File: src/rtl/w_debounce_pkg.sv
// Shared state encodings and a debug decode for the w_debounce input conditioner.
package w_debounce_pkg;

  typedef enum logic [1:0] {
    ST_LO      = 2'b00,
    ST_WAIT_HI = 2'b01,
    ST_HI      = 2'b11,
    ST_WAIT_LO = 2'b10
  } st_e;

  // Single-character state tag for trace printing in benches/debug viewers.
  function automatic byte st_char(input st_e st);
    case (st)
      ST_LO:      st_char = "L";
      ST_WAIT_HI: st_char = "R";
      ST_HI:      st_char = "H";
      ST_WAIT_LO: st_char = "F";
      default:    st_char = "?";
    endcase
  endfunction

endpackage

File: src/rtl/w_debounce_sync2.sv
// Two-flop synchroniser for a raw asynchronous level; reusable for any raw input.
module sync2 (
  input  logic clk,
  input  logic rst,
  input  logic d,
  output logic q
);

  logic meta;

  always_ff @(posedge clk or posedge rst) begin
    if (rst) begin
      meta <= 1'b0;
      q    <= 1'b0;
    end else begin
      meta <= d;
      q    <= meta;
    end
  end

endmodule

File: src/rtl/w_debounce.sv
// Debounces a raw switch level into a clean registered w plus one-cycle edge strobes.
module w_debounce
  import w_debounce_pkg::*;
#(
  parameter int CNT_W        = 16,
  parameter int DEBOUNCE_CYC = 50000
) (
  input  logic clk,
  input  logic rst,
  input  logic sw_in,
  output logic w,
  output logic w_rise,
  output logic w_fall
);

  if (DEBOUNCE_CYC < 1 || DEBOUNCE_CYC > (2**CNT_W) - 1) begin : g_bad_cfg
    $error("w_debounce: DEBOUNCE_CYC out of range for CNT_W");
  end

  localparam logic [CNT_W-1:0] CNT_LAST = CNT_W'(DEBOUNCE_CYC - 1);

  logic             s;
  st_e              state;
  logic [CNT_W-1:0] cnt;

  sync2 u_sync (
    .clk (clk),
    .rst (rst),
    .d   (sw_in),
    .q   (s)
  );

  // s is checked before the count in WAIT states so a toggle on the
  // completing edge aborts rather than commits.
  always_ff @(posedge clk or posedge rst) begin
    if (rst) begin
      state  <= ST_LO;
      cnt    <= '0;
      w      <= 1'b0;
      w_rise <= 1'b0;
      w_fall <= 1'b0;
    end else begin
      w_rise <= 1'b0;
      w_fall <= 1'b0;
      case (state)
        ST_LO: begin
          if (s) begin
            state <= ST_WAIT_HI;
            cnt   <= '0;
          end
        end
        ST_WAIT_HI: begin
          if (!s) begin
            state <= ST_LO;
            cnt   <= '0;
          end else if (cnt == CNT_LAST) begin
            state  <= ST_HI;
            w      <= 1'b1;
            w_rise <= 1'b1;
          end else begin
            cnt <= cnt + 1'b1;
          end
        end
        ST_HI: begin
          if (!s) begin
            state <= ST_WAIT_LO;
            cnt   <= '0;
          end
        end
        ST_WAIT_LO: begin
          if (s) begin
            state <= ST_HI;
            cnt   <= '0;
          end else if (cnt == CNT_LAST) begin
            state  <= ST_LO;
            w      <= 1'b0;
            w_fall <= 1'b1;
          end else begin
            cnt <= cnt + 1'b1;
          end
        end
        default: begin
          state <= ST_LO;
          cnt   <= '0;
          w     <= 1'b0;
        end
      endcase
    end
  end

endmodule
File: config.mk
export PLATFORM = asap7
export DESIGN_NAME = w_debounce
export DESIGN_NICKNAME = d
export VERILOG_FILES = /design/src/rtl/w_debounce_pkg.sv /design/src/rtl/w_debounce_sync2.sv /design/src/rtl/w_debounce.sv
export SDC_FILE = /design/constraint.sdc
export NUM_CORES = 1
export LEC_CHECK = 0
export BUFFER_PORTS_ARGS = -buffer_cell BUFx2_ASAP7_75t_R
export CORE_UTILIZATION = 40
export CORNER = BC
export DETAILED_ROUTE_END_ITERATION = 10
export GPL_ROUTABILITY_DRIVEN = 1
export HOLD_SLACK_MARGIN = 12.0
export MAX_ROUTING_LAYER = M5
export PLACE_DENSITY = 0.7
export SLEW_MARGIN = 10
export SYNTH_ARGS = -nofsm -noshare
export SYNTH_HDL_FRONTEND = slang
export SYNTH_SLANG_ARGS = --single-unit
export TNS_END_PERCENT = 1
File: constraint.sdc
# times in ps, capacitances in fF
create_clock -name clk -period 230 [get_ports clk]
set_input_delay 0 -clock clk [delete_from_list [all_inputs] [get_ports clk]]
set_output_delay 0 -clock clk [all_outputs]
set_load 1 [all_outputs]
==> key figures, run 1 <==
Run status
  • Status: finished clean

Power
  • Power Density: 8385 nW/um^2
  • Peak supply drop: 2.619 mV
  • Leakage: 0.01043 uW
  • Power consumption: 201.5 uW

Timing
  • # setup viols final: 0
  • Fin crit period: 195.4 ps
  • Final period util: 84.94%
  • Final clock skew: 3.203 ps
  • Relative slew margins: 56.56%
  • Max Fclk: 5119 MHz
  • Final hold slack: 16.28 ps
  • Final Max Slew Viols: 0
  • RSZ-0062 raised after global routing: no
  • Worst-Margin Slew: 139.0 ps
  • Setup TNS: 0 ps
  • Final Hold Vio Count: 0

Floorplan
  • Core footprint: 50.04 um^2
  • FP Rows: 26
  • Initial Util: 41.20%
  • Die extent in x: 9.179 um
  • Io pins: 6
  • Die height: 9.179 um
  • Die area: 84.25 um^2

Drt
  • Wire length on M3: 191 um
  • First-iteration detailed-routing DRC count: 11
  • Final antenna-violating net count: 0
  • Detailed Route WL: 344 um
  • Pre-antenna DRT Iters: 3
  • # DRC: 0
  • M4 WL post-DR: 24 um
  • Via density: 6.288
  • Routed WL per cell: 1.522 um
  • Vias: 1421
  • Wl on M2: 124 um

Synthesis
  • Yosys warning count: 1
  • Post-synthesis sequential area ratio: 42.29%
  • Synth Instances: 138
  • Synth Cell Area: 20.62 um^2
  • Yosys reg bits: 23
  • Synth Area per Inst: 0.1494 um^2
  • Netlist cell types: 32

Flow run
  • Max capacitance violation total: 0

Clocking
  • Num CTS Buffers: 3
  • CTS tree: built
  • Clk slew on worst S/H paths: 29 ps
  • Hold Buf Count CTS: 7
  • Worst-Skew Late Latency: 36 ps
  • CTS H-tree lvls: 1
  • Clk buf depth: 2
  • CTS sink cnt: 23
  • Root buf cell: BUFx2
  • Number of post-CTS setup repair buffers: 0
  • Post-CTS sizing: 0

Finish
  • Highest-count cells in the layout ignoring fill and taps: 23 x DFFASRHQNx1, 23 x TIEHIx1, 17 x INVx1
  • Fin area: 24.03 um^2
  • Ratio of cells with drive above 1 in the final layout: 28.16%
  • Fillers: 261
  • Multi-input logic area: 10.53 um^2
  • Area Overhead vs Synth: 16.55%
  • Reg area: 8.719 um^2
  • Ant. Diodes: 0
  • Final Core Density: 48.02%
  • Net count, final: 178

GRT
  • Grt total ovfl: 0
  • Largest net degree at the start of global routing: 24
  • All-Layer GR Usage: 6.549%
  • First-pass GRT wire length: 567 um
  • Vias in the first global route: 1269

Critical path
  • Required @ worst endpoint: 257 ps
  • Reg-to-Reg Start: cnt[1]
  • FF-to-FF End: cnt[5]
  • Max Fanout on Critical Path: 6
  • Crit end category: flip-flop
  • Startpoint types: flip-flop
  • Flop2flop setup slack: 35 ps
  • Worst setup path category: reg -> reg
  • Worst EP arrival: 222 ps
  • Reg2reg path depth: 4

Placement
  • Final HPWL DP: 251.8 um
  • Buffers on Ports: 5
  • Gpl congestion: 0.5514
  • Dpl cell area: 23.23 um^2

Min path
  • Hold/Removal Path Class: in -> async
==> kinds of logic (layout without fill, tap and decap cells) <==
family	after synthesis	in the layout	synth area share, %
DFF	23	23	42.29
and+or+nand+nor	57	57	26.94
AOI/OAI and AO/OA	28	28	19.45
xor gates and xnor gates	6	6	4.668
buffers and inverters	23	37	6.436
other	1	23	0.2122
==> state kept, by name (all words and copies together) (netlist names) <==
name         count
w_fall           1
state            2
u_sync.meta      1
u_sync.q         1
cnt             16
w                1
w_rise           1
==> synthesized netlist by cell type (all sizes together) <==
library cell / instances / share of area, %
OR5: 1 / 0.57
OA211: 3 / 1.7
BUF: 6 / 2.8
NOR3: 2 / 1.6
NAND3: 1 / 0.78
INV: 17 / 3.6
OA22: 1 / 0.71
DFFASRHQN: 23 / 42
NOR2: 10 / 4.2
AO21: 4 / 1.7
XOR2: 3 / 2.3
OA31: 3 / 3.2
AO31: 4 / 4.5
OR3: 10 / 4.2
AND4: 5 / 2.5
AOI211: 2 / 1.7
XNOR2: 3 / 2.3
NAND2: 3 / 1.3
OAI21: 2 / 1.1
AND3: 9 / 3.8
TIEHI: 1 / 0.21
AND2: 2 / 0.85
AOI21: 4 / 2.3
OR4: 8 / 4.2
AND5: 3 / 1.7
AO32: 1 / 0.57
OR2: 3 / 1.3
OA21: 4 / 2.0
==> worst max-delay path by stage <==
stage | slack [ps] | startpoint | to | cells past startpoint
6_report | 35 | cnt[1] | cnt[5] | 4
4_1_cts | 36 | cnt[2] | cnt[5] | 4
5_1_grt | 32 | cnt[1] | cnt[5] | 4
3_3_place_gp | 41 | cnt[1] | cnt[5] | 4
3_5_place_dp | 39 | cnt[1] | cnt[5] | 4
2_1_floorplan | 44 | cnt[0] | cnt[5] | 5
==> critical path, cell delays in order (launching register included) <==
cell	delay, ps
DFFASRHQNx1	58
OR4x2	45
OR4x2	37
XOR2x2	26
OA211x2	19
==> area by class of cell <==
cell class	instances	share of cell area, %
inverter	17	3.095
tap	52	6.311
clock buffer	4	1.214
sequential	23	36.29
multi-input combinational	91	43.81
tie	23	4.187
timing repair buffer	16	5.097
==> report_power, final <==
| part | switching [uW] | internal (uW) | leakage, uW |
|---|---|---|---|
| combinational | 22.2 | 13.9 | 0.00790 |
| clock | 47.4 | 23.4 | 0.000174 |
| sequential | 3.32 | 91.2 | 0.00236 |
| total | 72.9 | 129 | 0.0104 |
==> routing by layer <==
layer / global-route usage [%] / share of wire [%] / up-vias
M3: 11.07 / 56 / 67
M4: 1.102 / 7.0 / 7
M5: 1.251 / 1.2 / 0
M1: - / - / 541
M6: - / 0 / 0
M2: 10.73 / 36 / 806
M7: - / 0 / -
==> per-stage QoR <==
| step | setup slack [ps] | std cells |
|---|---|---|
| 2_1_floorplan | 43.78 | 160 |
| 3_3_place_gp | 41.40 | 215 |
| 3_5_place_dp | 39.19 | 215 |
| 4_1_cts | 35.69 | 226 |
| 5_1_grt | 31.70 | 226 |
| 6_report | 34.63 | 226 |
No activity file was read; power rests on OpenSTA's default activity.
==> run 2, diff against run 1 <==
- PLACE_DENSITY: 0.7 -> 0.72
- clock period: 230 -> 160 ps (I/O delays scaled with it)
==> run 2 against run 1 <==
Compared with the run above:
- setup slack worse by 52 ps
- flip-flop and latch count unchanged
- the flow now finishes with violations (setup timing)
- sequential power up 42%
- maximum frequency up 10%
- first-iteration DRC count grew to 5.5 times the previous value
- highest routed layer unchanged
- core utilization is 5.9 points higher
- critical endpoint is now cnt[9]
- clock power rose by 40%
==> key figures, run 2 (synthesis gave the netlist of run 1 again) <==
Drt
  • Vias: 1550
  • M4 WL post-DR: 19 um
  • Final antenna-violating net count: 0
  • First-iteration detailed-routing DRC count: 60
  • # DRC: 0
  • Pre-antenna DRT Iters: 2
  • Via density: 6.031
  • Wire length on M3: 204 um
  • Detailed Route WL: 371 um
  • Wl on M2: 142 um
  • Routed WL per cell: 1.444 um

Finish
  • Fillers: 244
  • Most common cell after layout, fill and taps aside: BUFx3
  • Reg with most FFs: cnt
  • Final Core Density: 53.96%
  • Max FFs per register: 16
  • Net count, final: 209
  • Ant. Diodes: 0
  • Top flop regs: cnt: 16 flops, state: 2 flops
  • Highest-count cells in the layout ignoring fill and taps: 32 x BUFx3, 23 x DFFASRHQNx1, 23 x TIEHIx1
  • Ratio of cells with drive above 1 in the final layout: 40.49%
  • Post-route insts no fill: 257
  • Area Overhead vs Synth: 30.98%

Power
  • Leakage: 0.01464 uW
  • Power Density: 11060 nW/um^2
  • Peak supply drop: 3.463 mV

GRT
  • Largest net degree at the start of global routing: 24
  • Vias in the first global route: 1379
  • Grt total ovfl: 0
  • First-pass GRT wire length: 619 um
  • All-Layer GR Usage: 7.161%

Clocking
  • Num CTS Buffers: 3
  • Worst-Skew Late Latency: 36 ps
  • CTS sink cnt: 23
  • Clk slew on worst S/H paths: 29 ps
  • Clk buf depth: 2
  • CTS tree: built
  • Root buf cell: BUFx2
  • CTS H-tree lvls: 1

Run status
  • Status: finished, violations left
  • Failing checks: setup timing

Critical path
  • Startpoint types: flip-flop
  • Worst EP arrival: 201 ps
  • Max Fanout on Critical Path: 6
  • Flop2flop setup slack: -17 ps
  • Buf/Inv on CP: 0
  • CP top delay family: simple AND/OR/NAND/NOR gates
  • Crit end category: flip-flop
  • Slowest cell on the critical path: DFFASRHQNx1
  • Crit-path cells: NOR3x1 > NOR2x1 > AND5x1 > AO21x1
  • Worst setup path category: reg -> reg
  • Required @ worst endpoint: 184 ps
  • Crit path largest cell delay: 55 ps

Placement
  • Final HPWL DP: 290.6 um
  • Gpl congestion: 0.5280
  • Placed insts: 246
  • Buffers on Ports: 5

Flow run
  • Max capacitance violation total: 0

Timing
  • Worst Slack Setup Final: -17.37 ps
  • RSZ-0062 raised after global routing: yes
  • Final Max Slew Viols: 0
  • Final period util: 110.9%
  • Fin crit period: 177.4 ps
  • Relative slew margins: 55.76%
  • # setup viols final: 18
  • Max Fclk: 5638 MHz
  • Worst-Margin Slew: 141.6 ps
  • Setup TNS: -208.0 ps
  • Final clock skew: 4.140 ps
  • Final Hold Vio Count: 0

Floorplan
  • FP Rows: 26
  • Io pins: 6
  • Core footprint: 50.04 um^2
  • Die area: 84.25 um^2
  • Die height: 9.179 um
  • Initial Util: 41.20%
  • Die extent in x: 9.179 um

Min path
  • Hold/Removal Path Class: in -> async
==> run 2: cell types whose count changed in the layout (fill, tap and decap cells not counted) <==
| cell | delta |
|---|---|
| BUFx3 | +28 |
| BUFx6f | +3 |
| AND3x1 | -2 |
| AND3x2 | +2 |
| NOR2x1 | -1 |
| NOR2x2 | +1 |
==> run 2: timing repair <==
action | CTS | global route
gates resized for setup | 3 | 0
pin swaps | 2 | 0
hold buffers | 7 | 0
endpoints found under the setup margin | 20 | 20
setup buffers | 0 | 0
endpoints found under the hold margin | 24 | 0
==> run 2: per-layer routing <==
layer | vias to the layer above | track usage, % | part of all wire, %
M1 | 603 | - | -
M2 | 875 | 12.08 | 38
M3 | 64 | 12.10 | 55
M4 | 8 | 1.006 | 5.1
M5 | 0 | 1.201 | 1.3
M6 | 0 | - | 0
M7 | - | - | 0
==> run 2: stage by stage <==
stage / cell area, um^2 / worst slack (ps) / power [uW] / hold slack [ps]
finish: 27.00 / -17.37 / 298.6 / 17.41
global placement: 26.11 / -11.89 / 197.1 / 1.236
global route: 27.00 / -22.37 / 307.7 / 19.45
detailed placement: 26.11 / -13.62 / 198.0 / 1.161
CTS: 27.00 / -17.74 / 299.3 / 18.91
floorplan: 21.58 / -25.35 / 185.1 / -9.972
==> run 2: power breakdown <==
group | leakage, uW | switching [uW] | internal, uW
sequential | 0.00236 | 3.09 | 131
combinational | 0.0121 | 36.9 | 28.3
clock | 0.000174 | 65.6 | 33.6
total | 0.0146 | 106 | 193
==> run 2: final timing paths <==
path / from / cells past startpoint / endpoint
worst max-delay path: u_sync.q / 4 / cnt[9]
worst min register to register: u_sync.meta / 1 / u_sync.q
min in group clk: sw_in / 6 / u_sync.meta
max in group asynchronous: rst / 4 / cnt[2]
worst max register to register: u_sync.q / 4 / cnt[9]
worst min-delay path: rst / 4 / cnt[15]
==> run 2: worst min-delay path, stage by stage <==
cell   delay (ps)
BUFx2          10
BUFx2          12
BUFx2          12
INVx1          52
==> run 2: final cells by class <==
type	count	area (um^2)	share of cell area [%]
clock buffer	4	0.2916	1.080
tap	52	1.516	5.616
multi-input combinational	91	10.61	39.31
timing repair buffer	47	4.112	15.23
sequential	23	8.719	32.29
inverter	17	0.7436	2.754
tie	23	1.006	3.726
==> run 3, diff against run 2 <==
- CTS_BUF_LIST: unset -> BUFx4_ASAP7_75t_R
==> run 3 against run 2 <==
Compared with the run above:
- the run still ends with setup timing unresolved
- maximum frequency is 0.64% higher
- sequential power hardly changed
- register-to-register slack hardly changed
- die area stayed put
- cell count stayed put
- critical path type unchanged
- power is 8.9% higher
==> key figures, run 3 (synthesis gave the netlist of run 1 again) <==
Run status
  • Status: finished, violations left
  • Failing checks: setup timing

Placement
  • Gpl congestion: 0.5280
  • Buffers on Ports: 5
  • Final HPWL DP: 290.6 um
  • Dpl cell area: 26.11 um^2

Finish
  • Highest-count cells in the layout ignoring fill and taps: 32 x BUFx3, 23 x DFFASRHQNx1, 23 x TIEHIx1
  • Ratio of cells with drive above 1 in the final layout: 40.49%
  • Reg with most FFs: cnt
  • Ant. Diodes: 0
  • Fin area: 27.12 um^2
  • Area Overhead vs Synth: 31.54%
  • Net count, final: 209
  • Top flop regs: cnt: 16 flops, state: 2 flops
  • Final Core Density: 54.20%
  • Most common cell after layout, fill and taps aside: BUFx3
  • Fillers: 246
  • Max FFs per register: 16

Critical path
  • Slowest cell on the critical path: DFFASRHQNx1
  • Critical path destination: cnt[5]
  • Crit end category: flip-flop
  • Worst EP arrival: 204 ps
  • Crit path depth: 4
  • Startpoint types: flip-flop
  • CP top delay family: simple AND/OR/NAND/NOR gates
  • Worst setup path category: reg -> reg
  • Buf/Inv on CP: 0
  • Max Fanout on Critical Path: 6
  • Required @ worst endpoint: 187 ps
  • Crit path largest cell delay: 44 ps
  • Reg-to-Reg Start: cnt[1]
  • FF-to-FF End: cnt[5]
  • Crit path from: cnt[1]
  • Reg2reg path depth: 4
  • Most frequent CP cell: OR4x2
  • Crit-path cells: OR4x2 > OR4x2 > XOR2x2 > OA211x2
  • Flop2flop setup slack: -16 ps

Floorplan
  • Die area: 84.25 um^2
  • Io pins: 6
  • Core footprint: 50.04 um^2
  • FP Rows: 26
  • Die extent in x: 9.179 um
  • Initial Util: 41.20%
  • Die height: 9.179 um

Timing
  • Final clock skew: 2.262 ps
  • Setup TNS: -185.9 ps
  • Worst-Margin Slew: 141.7 ps
  • Max Fclk: 5674 MHz
  • Final Max Slew Viols: 0
  • # setup viols final: 18
  • Final Hold Vio Count: 0
  • Final period util: 110.2%
  • Worst Slack Setup Final: -16.24 ps
  • Fin crit period: 176.2 ps
  • RSZ-0062 raised after global routing: yes
  • Relative slew margins: 55.73%
  • Final hold slack: 16.26 ps

Drt
  • Final antenna-violating net count: 0
  • Pre-antenna DRT Iters: 2
  • Routed WL per cell: 1.451 um
  • # DRC: 0
  • Detailed Route WL: 373 um
  • Vias: 1546
  • Via density: 6.016
  • First-iteration detailed-routing DRC count: 46

Power
  • Power consumption: 325.3 uW
  • Peak supply drop: 4.110 mV
  • Power Density: 11990 nW/um^2
  • Leakage: 0.01477 uW

GRT
  • M3 Use GR: 12.33%
  • Largest net degree at the start of global routing: 24
  • M4 Resource Use GR: 1.006%
  • Vias in the first global route: 1391
  • Grt total ovfl: 0
  • All-Layer GR Usage: 7.293%
  • First-pass GRT wire length: 625 um
  • M2 Resource Use GR: 11.95%
  • Layer with the highest usage: M3

Clocking
  • Num CTS Buffers: 3
  • Number of post-CTS setup repair buffers: 0
  • Clk slew on worst S/H paths: 18 ps
  • CTS sink cnt: 23
  • CTS tree: built
  • CTS H-tree lvls: 1
  • Root buf cell: BUFx4
  • Clk buf depth: 2
  • Worst-Skew Late Latency: 40 ps

Min path
  • Hold/Removal Path Class: in -> async

Flow run
  • Max capacitance violation total: 0
## run 3: layer usage
| layer | up-vias | share of wire [%] | wire length [um] |
|---|---|---|---|
| M5 | 0 | 1.9 | 7 |
| M7 | - | 0 | 0 |
| M1 | 603 | - | - |
| M3 | 67 | 54 | 203 |
| M2 | 867 | 38 | 142 |
| M6 | 0 | 0 | 0 |
| M4 | 9 | 5.1 | 19 |
## run 3: repair_timing
item / 4_1_cts / 5_1_grt
pin swaps: 1 / 2
hold buffers: 7 / 0
endpoints found under the setup margin: 20 / 20
cloned: 0 / 0
hold endpoints to repair: 24 / 0
gates resized for setup: 3 / 0
## run 3: per-stage QoR
stage | cells | setup WS, ps
2_1_floorplan | 160 | -25.35
3_3_place_gp | 246 | -11.89
3_5_place_dp | 246 | -13.62
4_1_cts | 257 | -16.09
5_1_grt | 257 | -19.90
6_report | 257 | -16.24
## run 3: final cells by class
cell class                 instances  area [um^2]  area share (%)
clock buffer                       4       0.4082           1.505
tie                               23        1.006           3.710
tap                               52        1.516           5.591
sequential                        23        8.719           32.15
inverter                          17       0.7436           2.742
multi-input combinational         91        10.61           39.14
timing repair buffer              47        4.112           15.16
## run 3: tightest hold or removal path: stages
cell and delay (ps):
BUFx2 10, BUFx2 12, BUFx2 12, INVx1 52
## run 3: worst min-delay path by stage
stage	start	end	slack [ps]
floorplan	sw_in	u_sync.meta	-10
global placement	sw_in	u_sync.meta	1
detailed placement	sw_in	u_sync.meta	1
CTS	sw_in	u_sync.meta	16
global route	sw_in	u_sync.meta	17
finish	rst	cnt[15]	16
## run 3: power breakdown
part           internal [uW]  leakage, uW  switching, uW
Sequential               131      0.00236           3.09
Combinational           28.3       0.0121           36.8
Clock                   60.0     0.000304           65.6
